### src/rtl/fpu_issue_ctrl_if.sv
// Command and response handshake bundle between a requesting master and the
// FPU issue controller.
interface fpu_issue_ctrl_if;
    logic        cmd_valid;
    logic        cmd_ready;
    logic [1:0]  cmd_op;
    logic [31:0] cmd_a;
    logic [31:0] cmd_b;
    logic        rsp_valid;
    logic        rsp_ready;
    logic [31:0] rsp_out;
    logic [1:0]  rsp_op;

    modport master (
        output cmd_valid, cmd_op, cmd_a, cmd_b, rsp_ready,
        input  cmd_ready, rsp_valid, rsp_out, rsp_op
    );

    modport slave (
        input  cmd_valid, cmd_op, cmd_a, cmd_b, rsp_ready,
        output cmd_ready, rsp_valid, rsp_out, rsp_op
    );
endinterface

### src/rtl/fpu_issue_ctrl.sv
// FPU issue controller: buffers {op, a, b} requests in a small FIFO, issues one
// at a time to a fixed-latency FPU, captures the result and returns it over a
// valid/ready response channel.
//
// state  | meaning
// IDLE   | nothing in flight; pop the FIFO head when one is buffered
// WAIT   | operands driven to the FPU, counting down its latency
// RESP   | result held on the response channel until consumed
module fpu_issue_ctrl #(
    parameter int DEPTH   = 4,
    parameter int LATENCY = 1
) (
    input  logic                  clk_i,
    input  logic                  rst_i,
    fpu_issue_ctrl_if.slave       bus,
    output logic [1:0]            fpu_operation_o,
    output logic [31:0]           fpu_a_fpn_o,
    output logic [31:0]           fpu_b_fpn_o,
    input  logic [31:0]           fpu_out_i,
    output logic                  busy_o,
    output logic [15:0]           done_count_o
);

    localparam int AW   = (DEPTH > 1) ? $clog2(DEPTH) : 1;
    localparam int CNTW = AW + 1;
    localparam int CW   = (LATENCY > 0) ? $clog2(LATENCY + 1) : 1;
    localparam logic [CNTW-1:0] FULL_CNT = CNTW'(DEPTH);
    localparam logic [CW-1:0]   LAT_LOAD = CW'(LATENCY);

    typedef enum logic [1:0] {
        S_IDLE = 2'd0,
        S_WAIT = 2'd1,
        S_RESP = 2'd2
    } state_t;

    logic [65:0]     mem_q [DEPTH];
    logic [AW-1:0]   wr_ptr_q, rd_ptr_q;
    logic [CNTW-1:0] count_q;

    state_t          state_q, state_d;
    logic [CW-1:0]   cnt_q, cnt_d;
    logic [1:0]      op_q, op_d;
    logic [31:0]     a_q, a_d;
    logic [31:0]     b_q, b_d;
    logic            rsp_valid_q, rsp_valid_d;
    logic [31:0]     rsp_out_q, rsp_out_d;
    logic [1:0]      rsp_op_q, rsp_op_d;
    logic [15:0]     done_q, done_d;

    logic            push;
    logic            pop;

    // Ready comes from the registered count only, so a same-cycle pop never frees a slot early.
    assign bus.cmd_ready = !rst_i && (count_q < FULL_CNT);
    assign push          = bus.cmd_valid && bus.cmd_ready;

    // FIFO storage; contents need no reset because the pointers define validity.
    always_ff @(posedge clk_i) begin
        if (push) begin
            mem_q[wr_ptr_q] <= {bus.cmd_op, bus.cmd_a, bus.cmd_b};
        end
    end

    // FIFO pointers and occupancy; push and pop in one cycle leave the count unchanged.
    always_ff @(posedge clk_i) begin
        if (rst_i) begin
            wr_ptr_q <= '0;
            rd_ptr_q <= '0;
            count_q  <= '0;
        end else begin
            if (push) begin
                wr_ptr_q <= wr_ptr_q + 1'b1;
            end
            if (pop) begin
                rd_ptr_q <= rd_ptr_q + 1'b1;
            end
            case ({push, pop})
                2'b10:   count_q <= count_q + 1'b1;
                2'b01:   count_q <= count_q - 1'b1;
                default: count_q <= count_q;
            endcase
        end
    end

    // State, latency counter, held operands and response registers.
    always_ff @(posedge clk_i) begin
        if (rst_i) begin
            state_q     <= S_IDLE;
            cnt_q       <= '0;
            op_q        <= '0;
            a_q         <= '0;
            b_q         <= '0;
            rsp_valid_q <= 1'b0;
            rsp_out_q   <= '0;
            rsp_op_q    <= '0;
            done_q      <= '0;
        end else begin
            state_q     <= state_d;
            cnt_q       <= cnt_d;
            op_q        <= op_d;
            a_q         <= a_d;
            b_q         <= b_d;
            rsp_valid_q <= rsp_valid_d;
            rsp_out_q   <= rsp_out_d;
            rsp_op_q    <= rsp_op_d;
            done_q      <= done_d;
        end
    end

    // Next-state logic; the pop decision uses the pre-push count so a fresh push waits a cycle.
    always_comb begin
        state_d     = state_q;
        cnt_d       = cnt_q;
        op_d        = op_q;
        a_d         = a_q;
        b_d         = b_q;
        rsp_valid_d = rsp_valid_q;
        rsp_out_d   = rsp_out_q;
        rsp_op_d    = rsp_op_q;
        done_d      = done_q;
        pop         = 1'b0;

        case (state_q)
            S_IDLE: begin
                if (count_q != '0) begin
                    pop               = 1'b1;
                    {op_d, a_d, b_d}  = mem_q[rd_ptr_q];
                    cnt_d             = LAT_LOAD;
                    state_d           = S_WAIT;
                end
            end
            S_WAIT: begin
                if (cnt_q == '0) begin
                    rsp_out_d   = fpu_out_i;
                    rsp_op_d    = op_q;
                    rsp_valid_d = 1'b1;
                    state_d     = S_RESP;
                end else begin
                    cnt_d = cnt_q - 1'b1;
                end
            end
            S_RESP: begin
                if (rsp_valid_q && bus.rsp_ready) begin
                    rsp_valid_d = 1'b0;
                    done_d      = done_q + 16'd1;
                    state_d     = S_IDLE;
                end
            end
            default: begin
                state_d = S_IDLE;
            end
        endcase
    end

    assign bus.rsp_valid   = rsp_valid_q;
    assign bus.rsp_out     = rsp_out_q;
    assign bus.rsp_op      = rsp_op_q;
    assign fpu_operation_o = op_q;
    assign fpu_a_fpn_o     = a_q;
    assign fpu_b_fpn_o     = b_q;
    assign busy_o          = (state_q != S_IDLE) || (count_q != '0);
    assign done_count_o    = done_q;

endmodule

### src/flat_wrapper.sv
// flat-port wrapper written by rule: the top's interface ports become plain ports
module fpu_issue_ctrl_flat 
#(
    parameter int DEPTH   = 4,
    parameter int LATENCY = 1
)
  (clk_i, rst_i, fpu_operation_o, fpu_a_fpn_o, fpu_b_fpn_o, fpu_out_i, busy_o, done_count_o, bus_cmd_valid, bus_cmd_op, bus_cmd_a, bus_cmd_b, bus_rsp_ready, bus_cmd_ready, bus_rsp_valid, bus_rsp_out, bus_rsp_op);
  fpu_issue_ctrl_if bus_i ();
  input  logic clk_i;
  input  logic rst_i;
  output logic [1:0] fpu_operation_o;
  output logic [31:0] fpu_a_fpn_o;
  output logic [31:0] fpu_b_fpn_o;
  input  logic [31:0] fpu_out_i;
  output logic busy_o;
  output logic [15:0] done_count_o;
  input wire logic [$bits(bus_i.cmd_valid)-1:0] bus_cmd_valid;
  input wire logic [$bits(bus_i.cmd_op)-1:0] bus_cmd_op;
  input wire logic [$bits(bus_i.cmd_a)-1:0] bus_cmd_a;
  input wire logic [$bits(bus_i.cmd_b)-1:0] bus_cmd_b;
  input wire logic [$bits(bus_i.rsp_ready)-1:0] bus_rsp_ready;
  output wire logic [$bits(bus_i.cmd_ready)-1:0] bus_cmd_ready;
  output wire logic [$bits(bus_i.rsp_valid)-1:0] bus_rsp_valid;
  output wire logic [$bits(bus_i.rsp_out)-1:0] bus_rsp_out;
  output wire logic [$bits(bus_i.rsp_op)-1:0] bus_rsp_op;
  assign bus_i.cmd_valid = bus_cmd_valid;
  assign bus_i.cmd_op = bus_cmd_op;
  assign bus_i.cmd_a = bus_cmd_a;
  assign bus_i.cmd_b = bus_cmd_b;
  assign bus_i.rsp_ready = bus_rsp_ready;
  assign bus_cmd_ready = bus_i.cmd_ready;
  assign bus_rsp_valid = bus_i.rsp_valid;
  assign bus_rsp_out = bus_i.rsp_out;
  assign bus_rsp_op = bus_i.rsp_op;
  fpu_issue_ctrl #(.DEPTH(DEPTH), .LATENCY(LATENCY)) u_core (.clk_i(clk_i), .rst_i(rst_i), .bus(bus_i), .fpu_operation_o(fpu_operation_o), .fpu_a_fpn_o(fpu_a_fpn_o), .fpu_b_fpn_o(fpu_b_fpn_o), .fpu_out_i(fpu_out_i), .busy_o(busy_o), .done_count_o(done_count_o));
endmodule
### config.mk
export PLATFORM = asap7
export DESIGN_NAME = fpu_issue_ctrl_flat
export DESIGN_NICKNAME = d
export VERILOG_FILES = /design/src/rtl/fpu_issue_ctrl_if.sv /design/src/rtl/fpu_issue_ctrl.sv /design/src/flat_wrapper.sv
export SDC_FILE = /design/constraint.sdc
export NUM_CORES = 1
export LEC_CHECK = 0
export BUFFER_PORTS_ARGS = -buffer_cell BUFx2_ASAP7_75t_R
export CORE_MARGIN = 1
export CORE_UTILIZATION = 55
export CORNER = WC
export CTS_BUF_LIST = BUFx4_ASAP7_75t_R
export DETAILED_ROUTE_END_ITERATION = 12
export PLACE_DENSITY = 0.92
export SETUP_SLACK_MARGIN = 30.0
export SYNTH_ARGS = -nofsm -noshare
export SYNTH_HDL_FRONTEND = slang
export SYNTH_SLANG_ARGS = --single-unit
export TNS_END_PERCENT = 50
### constraint.sdc
# times in ps, capacitances in fF
create_clock -name clk_i -period 360 [get_ports clk_i]
set_input_delay 36 -clock clk_i [delete_from_list [all_inputs] [get_ports clk_i]]
set_output_delay 36 -clock clk_i [all_outputs]
set_load 5 [all_outputs]
==> metrics.log, run 1 <==
[metrics] Netlist Area Pre-Place: 251 um^2
[metrics] placeable core region: between 400 and 500 um^2
[metrics] number of clock sinks: between 300 and 400
[metrics] CP endpoint kind: output port
[metrics] Cell variety after synth: 30
[metrics] biggest area consumer among synthesized cells: DFFHQNx1_ASAP7_75t_R
[metrics] R2R Path Start: u_core.count_q[2]$_SDFFE_PP0P_
[metrics] Congestion Overflow GR: 0
[metrics] overall via count from detail_route: 20700
[metrics] most repeated library cell on the critical path: BUFx3_ASAP7_75t_R
[metrics] Total GRT Usage: 0.133
[metrics] R2R Setup Slk: -73 ps
[metrics] CP delay by family, top: flip-flops
[metrics] worst-case hold slack: around 14 ps
[metrics] worst flop-to-flop path endpoint: u_core.fpu_b_fpn_o[16]$_SDFFE_PP0P_
[metrics] placer congestion estimate: 0.551
[metrics] crit path to: busy_o
[metrics] vias per std cell: 7.18
[metrics] transition time of the tightest slew-check pin: 209 ps
[metrics] failing checks: negative setup slack
[metrics] half-perimeter wire length of the detailed placement result: around 3500 um
[metrics] overall power consumption: 4.80 mW
[metrics] Crit Path Max Fanout: 2
[metrics] total of flip-flops plus latches after synthesis: 391
[metrics] setup TNS: -14137 ps
[metrics] synthesized area per cell: roughly 0.13 um^2
[metrics] worst slew margin relative to its limit: 0.346
[metrics] clock-pin slew on the worst setup and hold paths: 29 ps
[metrics] post-synth net total: approximately 2100
[metrics] maximum resistive drop on vdd: 0.00717 V
[metrics] number of logic stages on the critical path including buffering: 5
[metrics] Crit path required time: 324 ps
[metrics] starting utilization of the core area: 0.559
[metrics] drt pass-1 iters: 4
[metrics] static leakage: between 4000 and 5000 nW
[metrics] number of top-level design ports: about 220
[metrics] final-report max-slew violation count: 0
[metrics] kind of launch point of the worst setup path: flip-flop
[metrics] Hold Fails Final Rpt: 0
[metrics] worst reg2reg path depth: 9
[metrics] wire length after detailed routing: slightly below 7000 um
[metrics] Worst Path Class, Setup: reg2out
[metrics] Crit path arrival time: 398 ps
[metrics] worst-skew pair later-pin latency: 152 ps
[metrics] cell chain of the critical path: BUFx3, AND3x4, AND3x1, INVx1, BUFx3
[metrics] Filler cells: 1606
[metrics] DRT iter0 DRCs: between 400 and 500
[metrics] Post-Syn Instances: 2001
[metrics] unrepaired setup endpoints after global routing: yes
[metrics] Max Freq: 2300 MHz
[metrics] fraction of layout instances using a drive strength above 1: 0.534
[metrics] Die ar.: 546 um^2
[metrics] CTS tree: built
[metrics] pwr dens: about 14000 nW/um^2
[metrics] cell row count: between 70 and 80
[metrics] clock root buffer: BUFx4_ASAP7_75t_R
[metrics] share of the synthesized area in the top cell type: 0.454
[metrics] YS warnings: 1
[metrics] launching instance or port of the critical path: u_core.count_q[0]$_SDFFE_PP0P_
[metrics] final antenna diode count: 0
[metrics] largest cells by area after synthesis: DFFHQNx1_ASAP7_75t_R (45%), AO21x1_ASAP7_75t_R (9.4%), NOR2x1_ASAP7_75t_R (9.3%)
[metrics] Port Buf Inserts: 220
[metrics] wire length of the first global-routing pass: 9420 um
[metrics] maximum number of pins on one net before global-route repair: 57
[metrics] H-tree depth: 3
[metrics] Placed Instances: 2295
[metrics] commonest cells after routing, fill and taps aside: BUFx2_ASAP7_75t_R (614), DFFHQNx1_ASAP7_75t_R (389), AO21x1_ASAP7_75t_R (271)
[metrics] total buffers and inverters traversed by the critical path: 3
[metrics] number of nets at the end of the flow: between 2000 and 3000
[metrics] Fin Clk Skew: 13.1 ps
[metrics] design area: 337 um^2
[metrics] crit-path max cell delay: 87 ps
[metrics] most common cell after layout, fill and taps aside: BUFx2_ASAP7_75t_R
[metrics] worst hold path type: in2reg
[metrics] buffer depth of the longest clock path: 3
[metrics] pre-CTS worst setup slack: -18.2 ps
[metrics] growth of design area from synthesis to finish: 34.3%
[metrics] Tmin final: roughly 430 ps
[metrics] number of buffers created by CTS: a little under 70
[metrics] Avg WL per Cell: 2.37 um
[metrics] via count of the first global-routing pass: 19100
[metrics] Critical-path top delay cell: DFFHQNx1_ASAP7_75t_R
[metrics] post-route insts no fill: approximately 2900
[metrics] total setup violations reported at the end of the flow: 388
[metrics] height of the die: roughly 23 um
[metrics] run status: finished, violations left
[metrics] fin worst setup slack: -74.3 ps
[metrics] Maximum Capacitance Violations: 0
[metrics] number of nets with antenna violations after routing: 0
[metrics] sequential fraction of the synthesis area: 0.454
[metrics] end-of-flow core utilization: 0.751
[metrics] cell area reported after detailed placement: 274 um^2
[metrics] final worst path period share: 1.21
[metrics] DRC violation count after routing: 0
[metrics] horizontal die dimension: 23.4 um
## worst reg2reg max path: stages (launching register included)
cell	delay, ps
DFFHQNx1_ASAP7_75t_R	82
BUFx6f_ASAP7_75t_R	33
BUFx6f_ASAP7_75t_R	25
BUFx12f_ASAP7_75t_R	27
NAND3x2_ASAP7_75t_R	32
NAND2x2_ASAP7_75t_R	37
BUFx6f_ASAP7_75t_R	37
BUFx12f_ASAP7_75t_R	30
OR3x1_ASAP7_75t_R	61
OA211x2_ASAP7_75t_R	54
## cell families after synthesis
logic type | Yosys count | share of synthesized area
XOR/XNOR | 6 | 0.00383
AO/OA/AOI/OAI | 569 | 0.228
AND/OR/NAND/NOR | 568 | 0.205
flip-flops | 391 | 0.454
buffers and inverters | 467 | 0.108
## layer usage
metal / wire length, um / GRT usage / vias up
M7: 0 / 0 / -
M4: 813 / 0.0319 / 272
M5: 262 / 0.0389 / 0
M3: 3660 / 0.300 / 1627
M1: - / - / 7806
M6: 0 / 0 / 0
M2: 2090 / 0.275 / 11000
## cell type report
class / count / area, um^2 / share of cell area
timing repair buffer: 811 / 78.0 / 0.231
tap: 156 / 4.55 / 0.0135
inverter: 263 / 12.0 / 0.0356
clock inverter: 17 / 1.01 / 0.00298
clock buffer: 97 / 9.90 / 0.0294
sequential: 391 / 114 / 0.338
multi-input combinational: 1144 / 118 / 0.349
## repair_timing
action / in CTS / in global routing
hold endpoints to repair: 311 / 28
resized for setup: 188 / 164
hold buffers: 331 / 18
cloned: 17 / 29
pin swaps: 10 / 80
endpoints found under the setup margin: 492 / 502
setup buffers: 47 / 29
## cell usage after synthesis (all sizes together)
library cell	instances
OR3	32
OR5	6
OR4	8
NAND2	141
AND4	3
AND5	6
NOR2	267
AND3	8
OR2	38
DFFHQN	391
AOI211	2
OA211	193
INV	263
OA21	92
AO21	271
XNOR2	6
NAND3	1
NOR3	7
OA31	1
OAI21	5
AOI21	5
BUF	204
AND2	51
## worst min path at each step
stage | cells after the start | to | from | slack (ps)
after floorplan | 1 | u_core.mem_q[0][10]$_DFFE_PP_ | bus_cmd_b[10] | 48
after global placement | 2 | u_core.mem_q[0][15]$_DFFE_PP_ | bus_cmd_b[15] | 81
after detailed placement | 2 | u_core.mem_q[3][30]$_DFFE_PP_ | bus_cmd_b[30] | 81
after CTS | 5 | u_core.mem_q[1][20]$_DFFE_PP_ | bus_cmd_b[20] | 0.1
after global routing | 5 | u_core.bus.rsp_out[21]$_SDFFE_PP0P_ | fpu_out_i[21] | 0.4
final | 5 | u_core.bus.rsp_out[31]$_SDFFE_PP0P_ | fpu_out_i[31] | 14
## sequential cells by signal, indices dropped and copies added (netlist names)
register,flops
u_core.fpu_operation_o,2
u_core.fpu_b_fpn_o,32
u_core.fpu_a_fpn_o,32
u_core.rd_ptr_q,2
u_core.count_q,3
u_core.bus.rsp_op,2
u_core.bus.rsp_out,32
u_core.wr_ptr_q,2
u_core.mem_q,264
u_core.done_count_o,16
u_core.bus.rsp_valid,1
u_core.cnt_q,1
u_core.state_q,2
## power breakdown
group | internal (mW) | switching, mW | total [mW] | leakage (nW)
logic | 1.17 | 0.984 | 2.16 | 3470
clock network | 0.383 | 0.376 | 0.760 | 172
registers | 1.62 | 0.260 | 1.88 | 1160
total | 3.18 | 1.62 | 4.80 | 4810
(Power assumes the default switching activity.)
==> run 2, diff against run 1 <==
--- a/config.mk
+++ b/config.mk
@@ -6,8 +6,11 @@
 export NUM_CORES = 1
 export LEC_CHECK = 0
 export BUFFER_PORTS_ARGS = -buffer_cell BUFx2_ASAP7_75t_R
+export CELL_PAD_IN_SITES_DETAIL_PLACEMENT = 1
+export CELL_PAD_IN_SITES_GLOBAL_PLACEMENT = 2
+export CORE_ASPECT_RATIO = 1.75
 export CORE_MARGIN = 1
-export CORE_UTILIZATION = 55
+export CORE_UTILIZATION = 36
 export CORNER = WC
 export CTS_BUF_LIST = BUFx4_ASAP7_75t_R
 export DETAILED_ROUTE_END_ITERATION = 12
==> run 2 against run 1 <==
Against the previous run:
- the run still ends with negative setup slack unresolved
- final cell count rose by 5.3%
- sequential cell count did not move
- via count rose by 0.29%
- largest power group unchanged
- register-to-register slack improved by 14 ps
- global-route usage fell by 2.8 points
- first-iteration DRC count fell by 21%
- die area rose by 49%
- critical endpoint unchanged
==> metrics.log, run 2 (synthesis gave the netlist of run 1 again) <==
[metrics] run status: finished, violations left
[metrics] failing checks: negative setup slack
[metrics] starting utilization of the core area: 0.362
[metrics] number of buffers created by CTS: 67
[metrics] transition time of the tightest slew-check pin: 271 ps
[metrics] Hold Fails Final Rpt: 0
[metrics] buffer depth of the longest clock path: 3
[metrics] M3 routed wirelength: 4600 um
[metrics] cell row count: 129
[metrics] Routed M4 length: 566 um
[metrics] R2R Path Start: u_core.count_q[1]$_SDFFE_PP0P_
[metrics] highest layer used for signal routing: M5
[metrics] design area: 347 um^2
[metrics] number of clock sinks: approximately 390
[metrics] clock-pin slew on the worst setup and hold paths: 31 ps
[metrics] fin worst setup slack: -78.1 ps
[metrics] cell chain of the critical path: BUFx6f, AND3x4, AND3x1, INVx1, BUFx3
[metrics] number of top-level design ports: 221
[metrics] clock root buffer: BUFx4_ASAP7_75t_R
[metrics] WL M2: 2660 um
[metrics] Crit path required time: roughly 320 ps
[metrics] Critical-path top delay cell: DFFHQNx1_ASAP7_75t_R
[metrics] worst hold path type: in2reg
[metrics] horizontal die dimension: 22.0 um
[metrics] register bank with the most flops: u_core.mem_q
[metrics] Port Buf Inserts: 220
[metrics] wire length of the first global-routing pass: between 10000 and 15000 um
[metrics] number of nets with antenna violations after routing: 0
[metrics] Tmin final: between 400 and 500 ps
[metrics] combined area of the multi-input logic cells: 116 um^2
[metrics] Max Freq: 2280 MHz
[metrics] Total GRT Usage: 0.105
[metrics] final worst path period share: 1.22
[metrics] maximum number of pins on one net before global-route repair: 60
[metrics] wire length after detailed routing: 8060 um
[metrics] final-report max-slew violation count: 0
[metrics] Crit Path Max Fanout: 2
[metrics] total setup violations reported at the end of the flow: 386
[metrics] worst reg2reg path depth: 8
[metrics] DRT iter0 DRCs: 362
[metrics] cell area reported after detailed placement: 281 um^2
[metrics] CP endpoint kind: output port
[metrics] pwr dens: roughly 14000 nW/um^2
[metrics] drt pass-1 iters: 4
[metrics] worst-case hold slack: 17.3 ps
[metrics] Die ar.: 811 um^2
[metrics] Worst Path Class, Setup: reg2out
[metrics] unrepaired setup endpoints after global routing: yes
[metrics] H-tree depth: 3
[metrics] number of cells traversed by the worst hold path: 4
[metrics] kind of launch point of the worst setup path: flip-flop
[metrics] most common cell after layout, fill and taps aside: BUFx2_ASAP7_75t_R
[metrics] placeable core region: 694 um^2
[metrics] height of the die: 36.9 um
[metrics] Avg WL per Cell: 2.66 um
[metrics] critical hold path startpoint: rst_i
[metrics] register area: 114 um^2
[metrics] Congestion Overflow GR: 0
[metrics] Maximum Capacitance Violations: 0
[metrics] DRC violation count after routing: 0
[metrics] launching instance or port of the critical path: u_core.count_q[2]$_SDFFE_PP0P_
[metrics] overall via count from detail_route: 20700
[metrics] Filler cells: about 4500
[metrics] via count of the first global-routing pass: 20200
[metrics] growth of design area from synthesis to finish: 38.3%
[metrics] half-perimeter wire length of the detailed placement result: between 4000 and 5000 um
[metrics] final antenna diode count: 0
[metrics] commonest cells after routing, fill and taps aside: BUFx2_ASAP7_75t_R (638), DFFHQNx1_ASAP7_75t_R (389), AO21x1_ASAP7_75t_R (271)
[metrics] static leakage: 5130 nW
[metrics] number of nets at the end of the flow: about 2800
[metrics] Fin Clk Skew: between 10 and 15 ps
[metrics] worst slew margin relative to its limit: 0.155
[metrics] worst-skew pair later-pin latency: 152 ps
[metrics] placer congestion estimate: between 0.5 and 0.6
[metrics] fraction of layout instances using a drive strength above 1: 0.537
[metrics] Crit path arrival time: slightly above 400 ps
[metrics] Largest register FFs: between 200 and 300
[metrics] crit-path max cell delay: 90 ps
[metrics] maximum resistive drop on vdd: 0.00357 V
[metrics] CTS tree: built
[metrics] overall power consumption: 4.82 mW
[metrics] vias per std cell: 6.84
run 2: changes by cell type in the layout (fill, tap and decap cells not counted), sizes merged:
cell,delta
BUF,+49
INV,+1
run 2: area by class of cell:
type | count | area share
clock buffer | 91 | 0.0268
clock inverter | 15 | 0.00252
inverter | 263 | 0.0348
multi-input combinational | 1144 | 0.335
sequential | 391 | 0.329
tap | 258 | 0.0217
timing repair buffer | 866 | 0.249
timing repair inverter | 3 | 0.00126
run 2: power by group:
group	internal (mW)	leakage [nW]	switching (mW)
clock	0.360	161	0.370
combinational	1.19	3810	1.02
sequential	1.62	1160	0.251
run 2: critical path: cells and delay by family (launching register included):
family | cells | cell delay (ps)
DFF | 1 | 90
and+or+nand+nor | 2 | 73
buffers and inverters | 3 | 88
run 2: metal layers:
layer	vias to the layer above	track usage
M7	-	0
M6	0	0
M5	0	0.0250
M4	212	0.0225
M3	1097	0.253
M2	11500	0.202
M1	7912	-
run 2: path summary, 6_finish.rpt:
kind | end | slack [ps]
min reg2reg | u_core.done_count_o[13]$_SDFFE_PP0P_ | 102
min | u_core.fpu_b_fpn_o[0]$_SDFFE_PP0P_ | 17
max reg2reg | u_core.fpu_a_fpn_o[12]$_SDFFE_PP0P_ | -59
max | busy_o | -78
run 2: through the flow:
stage	std cells	util	setup TNS, ps	setup WS (ps)
after global placement	2430	0.404	-1183	-21.8
after detailed placement	2430	0.404	-1847	-20.7
after floorplan	2001	-	-97.3	-38.7
after global routing	3031	0.500	-13965	-107
after CTS	2960	0.477	-6745	-89.0
final	3031	0.500	-9475	-78.1
run 2: timing repair:
action / 4_1_cts / 5_1_grt
setup buffers: 45 / 32
pin swaps: 87 / 21
gates resized for setup: 215 / 191
hold buffers: 360 / 8
cloned: 19 / 32
setup endpoints to repair: 501 / 507
hold endpoints to repair: 312 / 11
